==> src/rtl/uart_tx_fifo_if.sv <==
// uart_tx_fifo_if -- handshake/data bundle between a byte producer, the
// transmit FIFO and the UART transmitter that drains it.
//
// Signals:
//   fifo_write_n  write strobe, active-low, one word per cycle
//   data_in       write data, sampled while fifo_write_n = 0
//   fifo_read_n   read strobe, active-low (transmitter's fifo_read_tx)
//   data_out      registered read data (transmitter's tx_dout_reg)
//   fifo_empty    stored count = 0
//   fifo_full     stored count = depth
//   ovf_clr       clears the sticky overflow flag   (UART_TXFIFO_OVERFLOW_EN only)
//   overflow      sticky dropped-write flag         (UART_TXFIFO_OVERFLOW_EN only)
//
// Modports: master = producer/transmitter side, slave = FIFO side.
interface uart_tx_fifo_if #(
  parameter int WIDTH = 8
);
  logic             fifo_write_n;
  logic [WIDTH-1:0] data_in;
  logic             fifo_read_n;
  logic [WIDTH-1:0] data_out;
  logic             fifo_empty;
  logic             fifo_full;
`ifdef UART_TXFIFO_OVERFLOW_EN
  logic             ovf_clr;
  logic             overflow;
`endif

  modport master (
    output fifo_write_n, data_in, fifo_read_n,
`ifdef UART_TXFIFO_OVERFLOW_EN
    output ovf_clr,
    input  overflow,
`endif
    input  data_out, fifo_empty, fifo_full
  );

  modport slave (
    input  fifo_write_n, data_in, fifo_read_n,
`ifdef UART_TXFIFO_OVERFLOW_EN
    input  ovf_clr,
    output overflow,
`endif
    output data_out, fifo_empty, fifo_full
  );
endinterface

==> src/rtl/uart_tx_fifo.sv <==
// uart_tx_fifo -- synchronous transmit FIFO of 2^DEPTH_LOG2 words feeding a
// UART transmitter. Read data is registered: data_out updates on the edge
// that accepts a read and then holds until the next accepted read.
// Empty/full flags are decoded from the registered count, so they follow an
// operation one cycle after it is accepted. There is no fall-through: a
// write and read together on an empty FIFO accept only the write.
//
// Ports:
//   clk      system clock, rising edge
//   reset_n  synchronous active-low reset (clears pointers, count, data_out,
//            overflow; storage array is not cleared)
//   bus      uart_tx_fifo_if.slave (strobes, data, flags)
//
// Optional feature: define UART_TXFIFO_OVERFLOW_EN to add the sticky
// overflow flag (bus.overflow) and its clear input (bus.ovf_clr).
module uart_tx_fifo #(
  parameter int WIDTH      = 8,
  parameter int DEPTH_LOG2 = 4
) (
  input  logic         clk,
  input  logic         reset_n,
  uart_tx_fifo_if.slave bus
);

  localparam int DEPTH = 1 << DEPTH_LOG2;
  localparam logic [DEPTH_LOG2:0] FULL_CNT = (DEPTH_LOG2 + 1)'(DEPTH);

  logic [WIDTH-1:0]      mem [DEPTH];
  logic [DEPTH_LOG2-1:0] wr_ptr;
  logic [DEPTH_LOG2-1:0] rd_ptr;
  logic [DEPTH_LOG2:0]   count;
  logic [WIDTH-1:0]      dout;

  logic empty;
  logic full;
  logic rd_acc;
  logic wr_acc;
  logic wr_drop;

  // Request qualification from the registered count
  assign empty   = (count == '0);
  assign full    = (count == FULL_CNT);
  assign rd_acc  = !bus.fifo_read_n && !empty;
  // A full FIFO still takes a write when a read frees a slot on the same edge.
  assign wr_acc  = !bus.fifo_write_n && (!full || rd_acc);
  assign wr_drop = !bus.fifo_write_n && !wr_acc;

  // Storage: no reset, but a write coinciding with reset is suppressed
  always_ff @(posedge clk) begin
    if (reset_n && wr_acc) begin
      mem[wr_ptr] <= bus.data_in;
    end
  end

  // Pointers, count and registered read data
  always_ff @(posedge clk) begin
    if (!reset_n) begin
      wr_ptr <= '0;
      rd_ptr <= '0;
      count  <= '0;
      dout   <= '0;
    end else begin
      if (wr_acc) begin
        wr_ptr <= wr_ptr + 1'b1;
      end
      if (rd_acc) begin
        dout   <= mem[rd_ptr];
        rd_ptr <= rd_ptr + 1'b1;
      end
      case ({wr_acc, rd_acc})
        2'b10:   count <= count + 1'b1;
        2'b01:   count <= count - 1'b1;
        default: count <= count;
      endcase
    end
  end

  assign bus.data_out   = dout;
  assign bus.fifo_empty = empty;
  assign bus.fifo_full  = full;

`ifdef UART_TXFIFO_OVERFLOW_EN
  logic ovf;

  // Sticky overflow: a dropped write wins over a same-cycle clear
  always_ff @(posedge clk) begin
    if (!reset_n) begin
      ovf <= 1'b0;
    end else if (wr_drop) begin
      ovf <= 1'b1;
    end else if (bus.ovf_clr) begin
      ovf <= 1'b0;
    end
  end

  assign bus.overflow = ovf;
`else
  logic unused_drop;
  assign unused_drop = wr_drop;
`endif

endmodule

==> src/flat_wrapper.sv <==
// flat-port wrapper written by rule: the top's interface ports become plain ports
module uart_tx_fifo_flat 
#(
  parameter int WIDTH      = 8,
  parameter int DEPTH_LOG2 = 4
)
  (clk, reset_n, bus_fifo_write_n, bus_data_in, bus_fifo_read_n, bus_data_out, bus_fifo_empty, bus_fifo_full);
  uart_tx_fifo_if #(.WIDTH(WIDTH)) bus_i ();
  input  logic clk;
  input  logic reset_n;
  input wire logic [$bits(bus_i.fifo_write_n)-1:0] bus_fifo_write_n;
  input wire logic [$bits(bus_i.data_in)-1:0] bus_data_in;
  input wire logic [$bits(bus_i.fifo_read_n)-1:0] bus_fifo_read_n;
  output wire logic [$bits(bus_i.data_out)-1:0] bus_data_out;
  output wire logic [$bits(bus_i.fifo_empty)-1:0] bus_fifo_empty;
  output wire logic [$bits(bus_i.fifo_full)-1:0] bus_fifo_full;
  assign bus_i.fifo_write_n = bus_fifo_write_n;
  assign bus_i.data_in = bus_data_in;
  assign bus_i.fifo_read_n = bus_fifo_read_n;
  assign bus_data_out = bus_i.data_out;
  assign bus_fifo_empty = bus_i.fifo_empty;
  assign bus_fifo_full = bus_i.fifo_full;
  uart_tx_fifo #(.WIDTH(WIDTH), .DEPTH_LOG2(DEPTH_LOG2)) u_core (.clk(clk), .reset_n(reset_n), .bus(bus_i));
endmodule
==> config.mk <==
export PLATFORM = asap7
export DESIGN_NAME = uart_tx_fifo_flat
export DESIGN_NICKNAME = d
export VERILOG_FILES = /design/src/rtl/uart_tx_fifo_if.sv /design/src/rtl/uart_tx_fifo.sv /design/src/flat_wrapper.sv
export SDC_FILE = /design/constraint.sdc
export NUM_CORES = 1
export LEC_CHECK = 0
export BUFFER_PORTS_ARGS = -buffer_cell BUFx2_ASAP7_75t_R
export CORE_MARGIN = 0.5
export CORE_UTILIZATION = 45
export CORNER = WC
export CTS_CLUSTER_DIAMETER = 50
export DETAILED_ROUTE_END_ITERATION = 6
export PLACE_DENSITY_LB_ADDON = 0.25
export SYNTH_ARGS = -nofsm -noshare
export SYNTH_HDL_FRONTEND = slang
export SYNTH_SLANG_ARGS = --single-unit
==> constraint.sdc <==
# times in ps, capacitances in fF
create_clock -name clk -period 470 [get_ports clk]
set_input_delay 23.5 -clock clk [delete_from_list [all_inputs] [get_ports clk]]
set_output_delay 23.5 -clock clk [all_outputs]
set_load 5 [all_outputs]
==> asap7_excerpts/config.mk <==
# From asap7/config.mk (excerpt)
# The design's config.mk overrides what is set with ?=.
export DONT_USE_CELLS          = *x1p*_ASAP7* *xp*_ASAP7*
export DONT_USE_CELLS          += SDF* ICG*
export IO_PLACER_H             ?= M4
export IO_PLACER_V             ?= M5
export MIN_ROUTING_LAYER       ?= M2
export MIN_CLK_ROUTING_LAYER   ?= M4
export MAX_ROUTING_LAYER       ?= M7
==> asap7_excerpts/tech.lef <==
# From asap7/lef/asap7_tech_1x_201209.lef (excerpt)
LAYER M2
  TYPE ROUTING ;
  DIRECTION HORIZONTAL ;
  WIDTH 0.018 ;
  PITCH 0.045 0.036 ;
END M2
LAYER M3
  TYPE ROUTING ;
  DIRECTION VERTICAL ;
  PITCH 0.036 ;
  WIDTH 0.018 ;
END M3
LAYER M4
  TYPE ROUTING ;
  DIRECTION HORIZONTAL ;
  PITCH 0.048 ;
  WIDTH 0.024 ;
END M4
LAYER M5
  TYPE ROUTING ;
  DIRECTION VERTICAL ;
  PITCH 0.048 ;
  WIDTH 0.024 ;
END M5
LAYER M6
  TYPE ROUTING ;
  DIRECTION HORIZONTAL ;
  PITCH 0.064 ;
  WIDTH 0.032 ;
END M6
LAYER M7
  TYPE ROUTING ;
  DIRECTION VERTICAL ;
  PITCH 0.064 ;
  WIDTH 0.032 ;
  TYPE ROUTING ;
  DIRECTION VERTICAL ;
END M7
# From asap7/lef/asap7sc7p5t_28_R_1x_220121a.lef (excerpt)
SITE asap7sc7p5t
  CLASS CORE ;
  SIZE 0.054 BY 0.270 ;
END asap7sc7p5t
==> asap7_excerpts/setRC.tcl <==
# From asap7/setRC.tcl (excerpt)
# Resistance in kohm and capacitance in fF, per um of wire. Final timing uses extracted values instead.
set_layer_rc -layer M2 -resistance 4.62311E-02 -capacitance 1.84542E-01
set_layer_rc -layer M3 -resistance 3.63251E-02 -capacitance 1.53955E-01
set_layer_rc -layer M4 -resistance 2.03083E-02 -capacitance 1.89434E-01
set_layer_rc -layer M5 -resistance 1.93005E-02 -capacitance 1.71593E-01
set_layer_rc -layer M6 -resistance 1.18619E-02 -capacitance 1.76146E-01
set_layer_rc -layer M7 -resistance 1.25311E-02 -capacitance 1.47030E-01
set_wire_rc -signal -resistance 3.23151E-02 -capacitance 1.73323E-01
set_wire_rc -clock -resistance 5.13971E-02 -capacitance 1.44549E-01
==> asap7_excerpts/cells.lib <==
/* Excerpt of the cell library that the flow read, with its values unchanged. Cells: for some kinds
   of gate, the type with the most total area after synthesis (run 1). It also covers part of the
   worst setup path after synthesis (run 1). Some of that path's arcs have their delay table, in
   full. Of an arc's conditions, only those that set its delay on the path are kept. All files have
   the units and conditions of the first. Everything else is left out. */
/* asap7/lib/NLDM/asap7sc7p5t_INVBUF_RVT_SS_nldm_220122.lib.gz */
library (asap7sc7p5t_INVBUF_RVT_SS_nldm_211120) {
  delay_model : table_lookup;
  capacitive_load_unit (1,ff);
  leakage_power_unit : "1pW";
  time_unit : "1ps";
  voltage_unit : "1V";
  nom_temperature : 100;
  nom_voltage : 0.63;
  operating_conditions (PVT_0P63V_100C) {
    process : 1;
    temperature : 100;
    voltage : 0.63;
  }
  cell (BUFx3_ASAP7_75t_R) {
    area : 0.08748;
    leakage_power () {
      value : 2828.85;
    }
    pin (Y) {
      direction : output;
      function : "A";
    }
    pin (A) {
      direction : input;
      capacitance : 0.587707;
    }
  }
}
/* asap7/lib/NLDM/asap7sc7p5t_OA_RVT_SS_nldm_211120.lib.gz */
library (asap7sc7p5t_OA_RVT_SS_nldm_211120) {
  cell (OA21x2_ASAP7_75t_R) {
    area : 0.10206;
    leakage_power () {
      value : 2495.68;
    }
    pin (Y) {
      direction : output;
      function : "(A1 * B) + (A2 * B)";
    }
    pin (A1) {
      direction : input;
      capacitance : 0.513005;
    }
    pin (A2) {
      direction : input;
      capacitance : 0.542924;
    }
    pin (B) {
      direction : input;
      capacitance : 0.531608;
    }
  }
}
/* asap7/lib/NLDM/asap7sc7p5t_SEQ_RVT_SS_nldm_220123.lib */
library (asap7sc7p5t_SEQ_RVT_SS_nldm_220123) {
  cell (DFFHQNx1_ASAP7_75t_R) {
    area : 0.2916;
    leakage_power () {
      value : 3148.24;
    }
    pin (QN) {
      direction : output;
      function : "IQN";
    }
    pin (CLK) {
      direction : input;
      capacitance : 0.446638;
    }
    pin (D) {
      direction : input;
      capacitance : 0.524726;
    }
    ff (IQN,IQNN) {
      clocked_on : "CLK";
      next_state : "!D";
    }
  }
}
/* asap7/lib/NLDM/asap7sc7p5t_SIMPLE_RVT_SS_nldm_211120.lib.gz */
library (asap7sc7p5t_SIMPLE_RVT_SS_nldm_211120) {
  lu_table_template (delay_template_7x7_x1) {
    variable_1 : input_net_transition;
    variable_2 : total_output_net_capacitance;
  }
  cell (AND2x2_ASAP7_75t_R) {
    area : 0.08748;
    leakage_power () {
      value : 2258.46;
    }
    pin (Y) {
      direction : output;
      function : "(A * B)";
    }
    pin (A) {
      direction : input;
      capacitance : 0.447496;
    }
    pin (B) {
      direction : input;
      capacitance : 0.490388;
    }
  }
  cell (NAND2x1_ASAP7_75t_R) {
    area : 0.08748;
    leakage_power () {
      value : 1019.9;
    }
    pin (Y) {
      direction : output;
      function : "(!A) + (!B)";
    }
    pin (A) {
      direction : input;
      capacitance : 0.924899;
    }
    pin (B) {
      direction : input;
      capacitance : 0.924444;
    }
  }
  cell (OR3x1_ASAP7_75t_R) {
    area : 0.08748;
    pin (Y) {
      direction : output;
      function : "(A) + (B) + (C)";
      timing () {
        related_pin : "C";
        timing_sense : positive_unate;
        timing_type : combinational;
        cell_rise (delay_template_7x7_x1) {
          index_1 ("5, 10, 20, 40, 80, 160, 320");
          index_2 ("0.72, 1.44, 2.88, 5.76, 11.52, 23.04, 46.08");
          values ( \
            "20.3787, 25.3569, 34.8384, 53.416, 90.3071, 163.919, 311.033", \
            "22.3247, 27.2784, 36.7692, 55.3506, 92.2447, 165.881, 312.98", \
            "25.8415, 30.7887, 40.28, 58.8839, 95.7981, 169.427, 316.541", \
            "31.9927, 36.9696, 46.4907, 65.1122, 102.049, 175.694, 322.813", \
            "40.4234, 45.4454, 54.9813, 73.7287, 110.695, 184.344, 331.441", \
            "51.9937, 57.2355, 66.8138, 85.4627, 122.404, 196.219, 343.371", \
            "67.084, 72.8118, 82.5984, 101.134, 138.098, 211.882, 359.214" \
          );
        }
      }
    }
    pin (A) {
      direction : input;
      capacitance : 0.549179;
    }
    pin (B) {
      direction : input;
      capacitance : 0.510903;
    }
    pin (C) {
      direction : input;
      capacitance : 0.511424;
    }
  }
  cell (XNOR2x2_ASAP7_75t_R) {
    area : 0.16038;
    pin (Y) {
      direction : output;
      function : "(A * B) + (!A * !B)";
      timing () {
        related_pin : "B";
        timing_sense : negative_unate;
        timing_type : combinational;
        when : "!A";
        cell_rise (delay_template_7x7_x1) {
          index_1 ("5, 10, 20, 40, 80, 160, 320");
          index_2 ("1.44, 2.88, 5.76, 11.52, 23.04, 46.08, 92.16");
          values ( \
            "42.586, 47.8199, 57.4526, 76.1083, 113.078, 186.883, 334.347", \
            "43.8185, 49.056, 58.6787, 77.3377, 114.311, 188.113, 335.565", \
            "46.7809, 52.0103, 61.6559, 80.3066, 117.281, 191.08, 338.547", \
            "52.4053, 57.6436, 67.4198, 85.9809, 122.959, 196.761, 344.239", \
            "60.2124, 65.4359, 75.0696, 93.732, 130.708, 204.499, 351.982", \
            "70.7101, 75.972, 85.6014, 104.289, 141.233, 215.052, 362.546", \
            "83.8617, 89.1498, 98.8614, 117.585, 154.546, 228.452, 375.944" \
          );
        }
      }
    }
    pin (A) {
      direction : input;
      capacitance : 0.902191;
    }
    pin (B) {
      direction : input;
      capacitance : 0.858791;
    }
  }
}
# --- Use of the excerpt's cells after synthesis (run 1) ---
synth_cell_usage:
  columns: ["cell", "n", "total_area_um2"]
  rows:
  - ["DFFHQNx1", 149, 43.448]
  - ["NAND2x1", 181, 15.834]
  - ["OA21x2", 129, 13.166]
  - ["BUFx3", 35, 3.062]
  - ["AND2x2", 33, 2.887]
  - ["OR3x1", 26, 2.274]
  - ["XNOR2x2", 5, 0.802]
  - ["other types (23)", 243, 22.876]
  - ["total", 801, 104.349]

# --- Slew, load and delay along the worst setup path after synthesis (run 1) ---
# OpenSTA, ideal clock, no wires.
synth_launch:
  path_type: "reg2reg"
  launch_clk_at_ps: 0.0
synth_arcs:
  columns: ["cell", "pins", "edge_in_out", "input_transition_ps", "load_cap_fF", "cell_delay_ps"]
  rows:
  - ["DFFHQNx1", "CLK->QN", "rise->rise", 0.0, 3.86, 94.5]
  - ["AND5x2", "C->Y", "rise->rise", 71.9, 7.46, 91.3]
  - ["OR3x1", "C->Y", "rise->rise", 67.1, 1.11, 40.4]
  - ["INVx1", "A->Y", "rise->fall", 22.3, 1.40, 17.7]
  - ["FAx1", "CI->CON", "fall->rise", 19.2, 1.82, 46.2]
  - ["INVx1", "A->Y", "rise->fall", 84.7, 0.51, 22.3]
  - ["OR4x1", "C->Y", "fall->fall", 24.2, 0.97, 61.6]
  - ["OA31x2", "B1->Y", "fall->fall", 25.2, 0.77, 44.8]
  - ["XNOR2x2", "B->Y", "fall->rise", 17.3, 0.49, 42.5]
  - ["AND2x2", "B->Y", "rise->rise", 13.5, 0.52, 27.2]
synth_capture:
  arrival_ps: 488.4
  t_required_ps: 441.9
  setup_slack_ps: -46.6

==> reports/results.md, run 1 <==
| Group | Quantity | Value |
| --- | --- | --- |
| outcome | Outcome | complete, no violations |
| critical path | Critical Path Start | u_core.count[2] |
| floorplan | Starting utilization of the core area | 0.455 |
| detailed routing | Count of antenna-violating nets left after detailed routing | 0 |
| timing | Worst-margin pin slew | 134 ps |
| final layout | Number of antenna cells inserted | 0 |
| detailed routing | Initial DRC Count | 140 |
| clock network | TritonCTS clock tree | done |
| floorplan | Number of top-level pins | 22 |
| power | Switching power | 310 uW |
| min path | Worst min-delay path category | in -> reg |
| power | Part of the power in combinational logic | 0.302 |
| timing | Upper clock frequency limit | 2170 MHz |
| clock network | Clock sink count | 149 |
| power | Power density over the cells | 9100 nW/um^2 |
| power | Total leakage power | 1.47 uW |
| floorplan | Die boundary height | 16.2 um |
| clock network | Number of levels in the clock H-tree | 4 |
| detailed routing | Routed len/inst | 2.22 um |
| timing | Worst Skew | 9.08 ps |
| clock network | Clock latency reported for the late side of the worst-skew pair | 127 ps |
| timing | RSZ-0062 raised after global routing | true |
| yosys | Number of distinct standard cells referenced by the synthesized netlist | 30 |
| clock network | Buffers from clock root to sink, at most | 2 |
| clock network | CTS Buf Count | 17 |
| yosys | Number of warnings issued by yosys | 1 |
| power | Seq pwr share | 0.389 |
| yosys | Gate count after technology mapping | 801 |
| place | Total half-perimeter wirelength after legalization and detailed placement | 1.44 mm |
| power | Clock network power share | 0.309 |
| yosys | Summed instance area of the synthesized netlist | 104 um^2 |
| critical path | Crit path capture type | flop |
| critical path | Path type of the worst setup path | reg -> reg |
| timing | Final setup violating endpoints | 0 |
| detailed routing | M3 wire len | 1.04 mm |
| place | RePlAce Congestion | 0.576 |
| timing | Final count of hold timing violations | 0 |
| global routing | Global Route Usage Sum | 0.100 |
| final layout | Proportion of layout cells with a drive suffix above 1 | 0.419 |
| detailed routing | Drt drc | 0 |
| final layout | Final nets | 842 |
| detailed routing | Detailed-routing wirelength on M2 | 903 um |
| global routing | Via count of the first global-routing pass | 6,302 |
| power | Sw Ratio | 0.298 |
| min path | Worst Hold Launch | bus_data_in[5] |
| floorplan | Die Width | 16.2 um |
| job | Max cap viols | 0 |
| timing | Max transition margin | 0.581 |
| detailed routing | DR pass1 iterations | 4 |
| timing | Final worst-path setup slack | 8.31 ps |
| yosys | Share of synthesized area occupied by flip-flops and latches | 0.416 |
| power | VDD IR max | 3790 uV |
| detailed routing | Number of vias per cell | 7.33 |
| floorplan | Floorplan row count | 56 |
| timing | Minimum clock period after layout | 462 ps |
| place | Number of buffers added on ports | 21 |
| critical path | Launch instance of the worst register-to-register path | u_core.count[2] |
| yosys | Total nets after synthesis | 814 |
| clock network | Clock Pin Slew Worst Setup and Hold Paths | 25 ps |
| clock network | Cell at the root of the clock tree | BUFx4 |
| global routing | Pin count of the biggest net entering global routing | 35 |
| detailed routing | Post-Route WL | 2.11 mm |
| yosys | Number of synthesized register bits | 149 |
| place | Worst-case setup slack after placement | 0.601 ps |
| power | Pint | 727 uW |
| floorplan | Core box area | 229 um^2 |
| timing | Number of max-slew violations in the final report | 0 |
| global routing | Aggregate global routing overflow | 0 |
| floorplan | Die area | 263 um^2 |
| critical path | Largest driver fanout on the critical path | 2 |
| final layout | Final-layout fill cell count | 1,142 |
| timing | Worst hold slack after final layout | 9.35 ps |
| critical path | Critical path startpoint category | flop |
| yosys | Average cell area after synthesis | 0.130 um^2 |
| timing | Total negative slack for setup checks | 0 ps |
| detailed routing | Routed length on M4 | 136 um |
| critical path | Worst endpoint required time | 580 ps |
| global routing | Global-route wire length before repair | 3.30 mm |
| critical path | Signal arrival time at the worst endpoint | 572 ps |
| final layout | Core Util, Final | 0.497 |
| final layout | Area overhead of the layout relative to synthesis | 9.33% |
| detailed routing | Number of vias in the routed layout | 6,986 |
| timing | Period utilisation layout | 0.982 |
## area by class of cell
type                    count  area, um^2  area share
clock buffers              22        5.23      0.0459
clock inverters             9        1.09     0.00958
inverters                  64        2.84      0.0249
multi-input cells         509        51.2       0.449
flip-flops and latches    149        43.5       0.381
well taps                 112        3.27      0.0286
repair buffers             88        6.91      0.0606
## worst paths after layout
check                                         to  slack (ps)  cells after the start
worst max-delay path             u_core.count[2]           8                      9
worst max register to register   u_core.count[2]           8                      9
worst min-delay path            u_core.mem[1][5]           9                      4
worst min register to register  u_core.mem[9][0]          97                      2
## layout by cell type (no fill, tap or decap), drive strengths merged, types with 2 or more instances in the layout
cell type,n
NAND2,181
DFFHQN,149
OA21,129
BUF,110
INV,72
OA211,49
AND2,33
AO21,27
OR3,26
AOI221,12
OR4,9
AND3,7
AO221,6
OR2,5
OR5,5
XNOR2,5
OA33,4
AND4,2
OAI21,2
AND5,2
## flip-flops by register name, indices dropped and copies added (netlist names)
register and cells:
u_core.mem 128, u_core.rd_ptr 4, u_core.bus.data_out 8, u_core.wr_ptr 4
u_core.count 5
## metrics by stage
step / power [uW] / instance area, um^2 / std cells
after floorplan: 707 / 104 / 801
after global placement: 716 / 106 / 894
after detailed placement: 720 / 106 / 894
after CTS: 1040 / 114 / 946
after global routing: 1070 / 114 / 953
final: 1040 / 114 / 953
## cell usage after synthesis
cell type | count | area, um^2
NAND2x1 | 181 | 15.8
DFFHQNx1 | 149 | 43.4
OA21x2 | 129 | 13.2
INVx1 | 62 | 2.71
OA211x2 | 49 | 5.72
BUFx2 | 38 | 2.77
BUFx3 | 35 | 3.06
AND2x2 | 33 | 2.89
AO21x1 | 27 | 2.36
OR3x1 | 26 | 2.27
AOI221x1 | 12 | 2.45
OR4x1 | 9 | 0.919
AND3x1 | 7 | 0.612
AO221x1 | 6 | 0.875
OR2x2 | 5 | 0.437
OR5x1 | 5 | 0.583
XNOR2x2 | 5 | 0.802
BUFx4f | 4 | 0.467
OA33x2 | 4 | 0.583
AND4x1 | 2 | 0.204
BUFx12f | 2 | 0.525
INVx2 | 2 | 0.117
OAI21x1 | 2 | 0.233
AND5x1 | 1 | 0.117
AND5x2 | 1 | 0.292
AO31x2 | 1 | 0.233
FAx1 | 1 | 0.204
NOR2x1 | 1 | 0.0875
NOR3x1 | 1 | 0.160
OA31x2 | 1 | 0.219
## power by group through the flow
| stage | combinational (uW) | sequential (uW) | clock, uW |
|---|---|---|---|
| 2_1_floorplan | 294 | 413 | 0 |
| 3_3_place_gp | 303 | 414 | 0 |
| 3_5_place_dp | 307 | 414 | 0 |
| 4_1_cts | 310 | 404 | 323 |
| 5_1_grt | 327 | 406 | 332 |
| 6_report | 314 | 404 | 321 |
## per-layer routing
| layer | up-vias | GRT usage | share of wire |
|---|---|---|---|
| M1 | 2731 | - | - |
| M2 | 3914 | 0.247 | 0.43 |
| M3 | 306 | 0.199 | 0.49 |
| M4 | 35 | 0.0209 | 0.064 |
| M5 | 0 | 0.0204 | 0.013 |
| M6 | 0 | 0 | 0 |
| M7 | - | 0 | 0 |
## timing repair
action                                  in CTS  in global routing
hold endpoints to repair                   133                 28
setup buffers                                0                  2
hold buffers                                21                  5
endpoints found under the setup margin       0                  2
resized for setup                            0                  1
## critical path: stages, from the launching register on
cell and delay (ps):
DFFHQNx1 85, AND5x2 66, OR3x1 35, INVx2 18
FAx1 43, INVx1 23, OR4x1 58, OA31x2 47
XNOR2x2 43, AND2x2 27
## cells by family (layout without fill, tap and decap cells)
logic type	Yosys count	in the layout	synth area share
simple gates	272	272	0.234
buf+inv	143	183	0.0925
fa+ha+maj	1	1	0.00196
flops	149	149	0.416
compound gates	231	231	0.248
xor+xnor	5	5	0.00768
Power figures use the tool's default switching activity.
==> run 2, diff against run 1 <==
- CTS_BUF_LIST: not set -> BUFx16f_ASAP7_75t_R
==> run 2 against run 1 <==
Clock skew fell by 0.34 ps. Worst setup slack got worse by 0.49 ps. First-iteration DRC count is 7.1% higher. Clock power increased by 21%. Sequential power barely moved. Clock-buffer cell count decreased by 1. Non-clock buffer count down 25. Final cell count decreased by 2.6%. Power increased by 6.2%.
==> reports/results.md, run 2 (synthesis gave the netlist of run 1 again) <==
| Group | Quantity | Value | Delta |
| --- | --- | --- | --- |
| critical path | Path type of the worst setup path | reg -> reg | unchanged |
| detailed routing | Drt drc | 0 | unchanged |
| timing | Minimum clock period after layout | 462 ps | about the same |
| detailed routing | DR pass1 iterations | 4 | unchanged |
| clock network | Clock Pin Slew Worst Setup and Hold Paths | 18 ps | was 25 ps |
| clock network | Number of levels in the clock H-tree | 4 | unchanged |
| floorplan | Core box area | 229 um^2 | unchanged |
| min path | Worst min-delay path category | in -> reg | unchanged |
| final layout | Largest register FFs | 128 | unchanged |
| power | Total leakage power | 1.49 uW | was 1.47 uW |
| floorplan | Die area | 263 um^2 | unchanged |
| power | Seq pwr share | 0.368 | was 0.389 |
| final layout | Final standard cell area without fillers | 114 um^2 | about the same |
| power | Part of the power in combinational logic | 0.281 | was 0.302 |
| power | Pint | 778 uW | was 727 uW |
| place | Number of buffers added on ports | 21 | unchanged |
| clock network | Clock latency reported for the late side of the worst-skew pair | 85 ps | was 127 ps |
| floorplan | Floorplan row count | 56 | unchanged |
| place | RePlAce Congestion | 0.576 | unchanged |
| critical path | Crit path capture type | flop | unchanged |
| outcome | Outcome | complete, no violations | unchanged |
| final layout | Final nets | 817 | was 842 |
| power | Sw Ratio | 0.293 | was 0.298 |
| floorplan | Die Width | 16.2 um | unchanged |
| final layout | Number of antenna cells inserted | 0 | unchanged |
| critical path | Launch instance of the worst register-to-register path | u_core.count[3] | was u_core.count[2] |
| timing | Number of max-slew violations in the final report | 0 | unchanged |
| job | Max cap viols | 0 | unchanged |
| critical path | Largest driver fanout on the critical path | 2 | unchanged |
| detailed routing | Post-Route WL | 2.06 mm | was 2.11 mm |
| timing | Period utilisation layout | 0.983 | was 0.982 |
| place | Placed Instances | 894 | unchanged |
| critical path | Worst reg2reg path endpoint | u_core.count[4] | was u_core.count[2] |
| detailed routing | Count of antenna-violating nets left after detailed routing | 0 | unchanged |
| timing | Final setup violating endpoints | 0 | unchanged |
| final layout | Leading cell type in the layout, fill and taps excluded | NAND2x1 | unchanged |
| timing | Worst-margin pin slew | 135 ps | was 134 ps |
| power | Switching power | 323 uW | was 310 uW |
| clock network | CTS Buf Count | 17 | unchanged |
| clock network | Cell at the root of the clock tree | BUFx16f | was BUFx4 |
| final layout | Final cell count without fillers | 928 | was 953 |
| power | Clock network power share | 0.351 | was 0.309 |
| global routing | Aggregate global routing overflow | 0 | unchanged |
| timing | Final count of hold timing violations | 0 | unchanged |
| final layout | Register with the most flip-flops | u_core.mem | unchanged |
| floorplan | Starting utilization of the core area | 0.455 | unchanged |
| floorplan | Number of top-level pins | 22 | unchanged |
| global routing | Global-route wire length before repair | 3.25 mm | was 3.30 mm |
| detailed routing | Number of vias in the routed layout | 6,840 | was 6,986 |
| global routing | Global Route Usage Sum | 0.0983 | was 0.100 |
| detailed routing | Routed len/inst | 2.22 um | about the same |
| critical path | Signal arrival time at the worst endpoint | 541 ps | was 572 ps |
| timing | Final worst-path setup slack | 7.81 ps | was 8.31 ps |
| critical path | Critical Path Start | u_core.count[3] | was u_core.count[2] |
| power | VDD IR max | 5310 uV | was 3790 uV |
| clock network | Clock sink count | 149 | unchanged |
| timing | Worst Skew | 8.74 ps | was 9.08 ps |
| clock network | Buffers from clock root to sink, at most | 2 | unchanged |
| timing | Total negative slack for setup checks | 0 ps | unchanged |
| critical path | FF-to-FF setup slack | 8 ps | about the same |
| final layout | Commonest cells after routing, fill and taps aside | NAND2x1 (181), DFFHQNx1 (147), OA21x2 (129), INVx1 (61), OA211x2 (49) | was NAND2x1 (181), DFFHQNx1 (147), OA21x2 (129), BUFx2 (66), INVx1 (61) |
| detailed routing | Number of vias per cell | 7.37 | was 7.33 |
| timing | Max transition margin | 0.577 | was 0.581 |
| critical path | Worst endpoint required time | 549 ps | was 580 ps |
| floorplan | Die boundary height | 16.2 um | unchanged |
| final layout | Area overhead of the layout relative to synthesis | 9.07% | was 9.33% |
| place | Area of placed instances | 106 um^2 | unchanged |
| final layout | Proportion of layout cells with a drive suffix above 1 | 0.401 | was 0.419 |
| critical path | Critical path startpoint category | flop | unchanged |
| global routing | Via count of the first global-routing pass | 6,226 | was 6,302 |
| critical path | Last element of the critical path | u_core.count[4] | was u_core.count[2] |
| power | Power density over the cells | 9690 nW/um^2 | was 9100 nW/um^2 |
| timing | Upper clock frequency limit | 2160 MHz | was 2170 MHz |
| place | Total half-perimeter wirelength after legalization and detailed placement | 1.44 mm | unchanged |
| critical path | Depth of the worst register-to-register path | 9 | unchanged |
| place | Worst-case setup slack after placement | 0.601 ps | unchanged |
| clock network | TritonCTS clock tree | done | unchanged |
| timing | RSZ-0062 raised after global routing | true | unchanged |
| detailed routing | Initial DRC Count | 150 | was 140 |
| global routing | Pin count of the biggest net entering global routing | 35 | unchanged |
-- run 2: final cells by class --
type	instances	area, um^2
inverter	64	2.84
timing repair buffer	63	5.07
fill	1133	116
clock inverter	10	1.15
clock buffer	21	6.74
sequential	149	43.5
multi-input combinational	509	51.2
tap	112	3.27
-- run 2: layer usage --
| layer | vias to the layer above | GRT usage | routed length [um] |
|---|---|---|---|
| M1 | 2681 | - | - |
| M2 | 3833 | 0.239 | 863 |
| M3 | 296 | 0.196 | 1020 |
| M4 | 30 | 0.0209 | 148 |
| M5 | 0 | 0.0218 | 36 |
| M6 | 0 | 0 | 0 |
| M7 | - | 0 | 0 |
-- run 2: power by group through the flow --
stage | Combinational (uW) | Sequential, uW | Clock [uW]
finish | 310 | 406 | 387
global route | 324 | 408 | 400
CTS | 308 | 406 | 389
detailed placement | 307 | 414 | 0
global placement | 303 | 414 | 0
floorplan | 294 | 413 | 0
-- run 2: worst min-delay path by stage --
stage	startpoint	to	slack, ps	depth (start not counted)
after floorplan	bus_data_in[7]	u_core.mem[0][7]	41	1
after global placement	reset_n	u_core.wr_ptr[1]	71	2
after detailed placement	reset_n	u_core.wr_ptr[1]	72	2
after CTS	reset_n	u_core.wr_ptr[1]	12	3
after global routing	reset_n	u_core.wr_ptr[1]	11	3
final	reset_n	u_core.wr_ptr[1]	12	3
-- run 2: repair_timing --
| item | in CTS | in global routing |
|---|---|---|
| resized for setup | 0 | 1 |
| endpoints found under the hold margin | 4 | 0 |
| hold buffers | 1 | 0 |
| setup endpoints to repair | 0 | 2 |
| setup buffers | 0 | 2 |
-- run 2: critical path, cell delays in order, from the launching register on --
cell      delay (ps)
DFFHQNx1          82
AND5x2            55
OR3x1             53
INVx2             19
FAx1              33
BUFx2             39
BUFx2             31
OR5x1             78
AND4x1            34
AO21x1            32
-- run 2: per-stage QoR --
stage           util  total power, uW  hold slack [ps]
2_1_floorplan      -              707             40.6
3_3_place_gp   0.461              716             70.8
3_5_place_dp   0.461              720             72.3
4_1_cts        0.495             1100             11.6
5_1_grt        0.496             1130             10.7
6_report       0.496             1100             12.1
==> run 3, diff against run 2 <==
- BUFFER_PORTS_ARGS: -buffer_cell BUFx2_ASAP7_75t_R -> not set
- DONT_BUFFER_PORTS: not set -> 1
==> run 3 against run 2 <==
Fmax up 1.1%. Non-clock buffer count down 18. Clock-buffer cell count down 2. Clock power down 8.3%. Die area unchanged. Final area down 1.7%. Hold slack worse by 4.8 ps. Critical endpoint is now u_core.count[2].
==> reports/results.md, run 3 (synthesis gave the netlist of run 1 again) <==
| Group | Quantity | Value | Delta |
| --- | --- | --- | --- |
| clock network | Clock Pin Slew Worst Setup and Hold Paths | 17 ps | was 18 ps |
| timing | Final worst-path setup slack | 12.7 ps | was 7.81 ps |
| place | Number of buffers added on ports | 0 | was 21 |
| clock network | Number of levels in the clock H-tree | 4 | unchanged |
| job | Max cap viols | 0 | unchanged |
| floorplan | Floorplan row count | 56 | unchanged |
| final layout | Number of antenna cells inserted | 0 | unchanged |
| floorplan | Starting utilization of the core area | 0.455 | unchanged |
| final layout | Final-layout fill cell count | 1,110 | was 1,133 |
| floorplan | Number of top-level pins | 22 | unchanged |
| clock network | Clock latency reported for the late side of the worst-skew pair | 84 ps | was 85 ps |
| critical path | Largest driver fanout on the critical path | 2 | unchanged |
| place | Total half-perimeter wirelength after legalization and detailed placement | 1.40 mm | was 1.44 mm |
| detailed routing | DR pass1 iterations | 4 | unchanged |
| global routing | Global-route wire length before repair | 3.16 mm | was 3.25 mm |
| timing | Final count of hold timing violations | 0 | unchanged |
| power | Clock network power share | 0.335 | was 0.351 |
| timing | Max transition margin | 0.551 | was 0.577 |
| detailed routing | Number of vias in the routed layout | 6,854 | was 6,840 |
| timing | Upper clock frequency limit | 2190 MHz | was 2160 MHz |
| final layout | Sequential Area | 43.5 um^2 | unchanged |
| critical path | Path type of the worst setup path | reg -> reg | unchanged |
| clock network | Cell at the root of the clock tree | BUFx16f | unchanged |
| clock network | CTS Buf Count | 17 | unchanged |
| timing | Final setup violating endpoints | 0 | unchanged |
| global routing | Via count of the first global-routing pass | 6,141 | was 6,226 |
| clock network | TritonCTS clock tree | done | unchanged |
| critical path | Worst endpoint required time | 536 ps | was 549 ps |
| timing | Worst hold slack after final layout | 7.28 ps | was 12.1 ps |
| outcome | Outcome | complete, no violations | unchanged |
| floorplan | Die boundary height | 16.2 um | unchanged |
| final layout | Leading cell type in the layout, fill and taps excluded | NAND2x1 | unchanged |
| min path | Worst min-delay path category | in -> reg | unchanged |
| global routing | Global Route Usage Sum | 0.0960 | was 0.0983 |
| power | Sw Ratio | 0.294 | was 0.293 |
| final layout | Area overhead of the layout relative to synthesis | 7.20% | was 9.07% |
| global routing | Pin count of the biggest net entering global routing | 32 | was 35 |
| final layout | Area occupied by multi-input gates | 51.2 um^2 | unchanged |
| timing | Number of max-slew violations in the final report | 0 | unchanged |
| power | VDD IR max | 5010 uV | was 5310 uV |
| clock network | Clock sink count | 149 | unchanged |
| critical path | Signal arrival time at the worst endpoint | 523 ps | was 541 ps |
| final layout | Register with the most flip-flops | u_core.mem | unchanged |
| power | Total leakage power | 1.45 uW | was 1.49 uW |
| place | RePlAce Congestion | 0.575 | was 0.576 |
| global routing | Aggregate global routing overflow | 0 | unchanged |
| power | Power density over the cells | 9460 nW/um^2 | was 9690 nW/um^2 |
| power | Switching power | 311 uW | was 323 uW |
| timing | Worst-margin pin slew | 144 ps | was 135 ps |
| detailed routing | Initial DRC Count | 218 | was 150 |
| critical path | Critical path startpoint category | flop | unchanged |
| timing | Period utilisation layout | 0.973 | was 0.983 |
| timing | Worst Skew | 6.80 ps | was 8.74 ps |
| power | Part of the power in combinational logic | 0.280 | was 0.281 |
| final layout | Largest register FFs | 128 | unchanged |
| detailed routing | Number of vias per cell | 7.53 | was 7.37 |
| final layout | Final standard cell area without fillers | 112 um^2 | was 114 um^2 |
| detailed routing | Routed len/inst | 2.24 um | was 2.22 um |
| final layout | Proportion of layout cells with a drive suffix above 1 | 0.385 | was 0.401 |
| detailed routing | Post-Route WL | 2.04 mm | was 2.06 mm |
| timing | RSZ-0062 raised after global routing | false | was true |
| critical path | FF-to-FF setup slack | 13 ps | was 8 ps |
| place | Worst-case setup slack after placement | 2.05 ps | was 0.601 ps |
| clock network | Buffers from clock root to sink, at most | 2 | unchanged |
| power | Seq pwr share | 0.385 | was 0.368 |
| floorplan | Core box area | 229 um^2 | unchanged |
| timing | Total negative slack for setup checks | 0 ps | unchanged |
| final layout | Commonest cells after routing, fill and taps aside | NAND2x1 (181), DFFHQNx1 (147), OA21x2 (129), INVx1 (63), OA211x2 (49) | was NAND2x1 (181), DFFHQNx1 (147), OA21x2 (129), INVx1 (61), OA211x2 (49) |
| floorplan | Die Width | 16.2 um | unchanged |
| final layout | Final nets | 799 | was 817 |
| timing | Minimum clock period after layout | 457 ps | was 462 ps |
| detailed routing | Count of antenna-violating nets left after detailed routing | 0 | unchanged |
| place | Area of placed instances | 104 um^2 | was 106 um^2 |
| detailed routing | Drt drc | 0 | unchanged |
| critical path | Crit path capture type | flop | unchanged |
| floorplan | Die area | 263 um^2 | unchanged |
| power | Pint | 745 uW | was 778 uW |
==> run 3: cell count changes in the layout (fill, tap and decap cells not counted) <==
| cell | change |
|---|---|
| BUFx2 | -18 |
| INVx5 | -2 |
| INVx6 | -1 |
| INVx1 | +2 |
| BUFx16f | -2 |
| BUFx5 | +2 |
| BUFx3 | -2 |
| INVx2 | +3 |
==> run 3: worst max-delay path: stages (launching register included) <==
cell and delay [ps]:
DFFHQNx1 83, AND5x2 66, OR3x1 29, INVx1 21, FAx1 44, INVx1 22
OR4x1 57, OA31x2 46, XNOR2x2 43, AND2x2 29
==> run 3: power by group through the flow <==
stage	sequential (uW)	clock, uW	combinational (uW)
finish	407	355	296
detailed placement	415	0	287
global route	410	367	308
global placement	414	0	284
floorplan	413	0	294
CTS	408	357	294
==> run 3: stage by stage <==
step,power [uW],instances,utilization
after floorplan,707,801,-
after global placement,698,869,0.453
after detailed placement,702,869,0.453
after CTS,1060,909,0.487
after global routing,1090,910,0.488
final,1060,910,0.488
==> run 3: final cells by class <==
cell class                      count  share of cell area
Multi-Input combinational cell    509               0.458
Timing Repair Buffer               45              0.0342
Clock buffer                       19              0.0545
Sequential cell                   149               0.389
Inverter                           64              0.0253
Tap cell                          112              0.0292
Clock inverter                     12             0.00991
==> run 3: metal layers <==
layer / vias up / share of wire / GRT usage / routed length (um)
M1: 2646 / - / - / -
M2: 3877 / 0.43 / 0.236 / 875
M3: 303 / 0.49 / 0.188 / 992
M4: 28 / 0.074 / 0.0266 / 152
M5: 0 / 0.010 / 0.0164 / 21
M6: 0 / 0 / 0 / 0
M7: - / 0 / 0 / 0
==> run 3: path summary, 6_finish.rpt <==
kind | startpoint | to | cells after the start
setup / recovery | u_core.count[2] | u_core.count[2] | 9
hold / removal | reset_n | u_core.rd_ptr[2] | 2
setup reg to reg | u_core.count[2] | u_core.count[2] | 9
hold reg to reg | u_core.mem[8][0] | u_core.mem[8][0] | 2
==> run 3: repair_timing <==
action | CTS | global route
hold endpoints to repair | 149 | 0
resized for setup | 0 | 0
setup endpoints to repair | 0 | 1
setup buffers | 0 | 1
hold buffers | 9 | 0
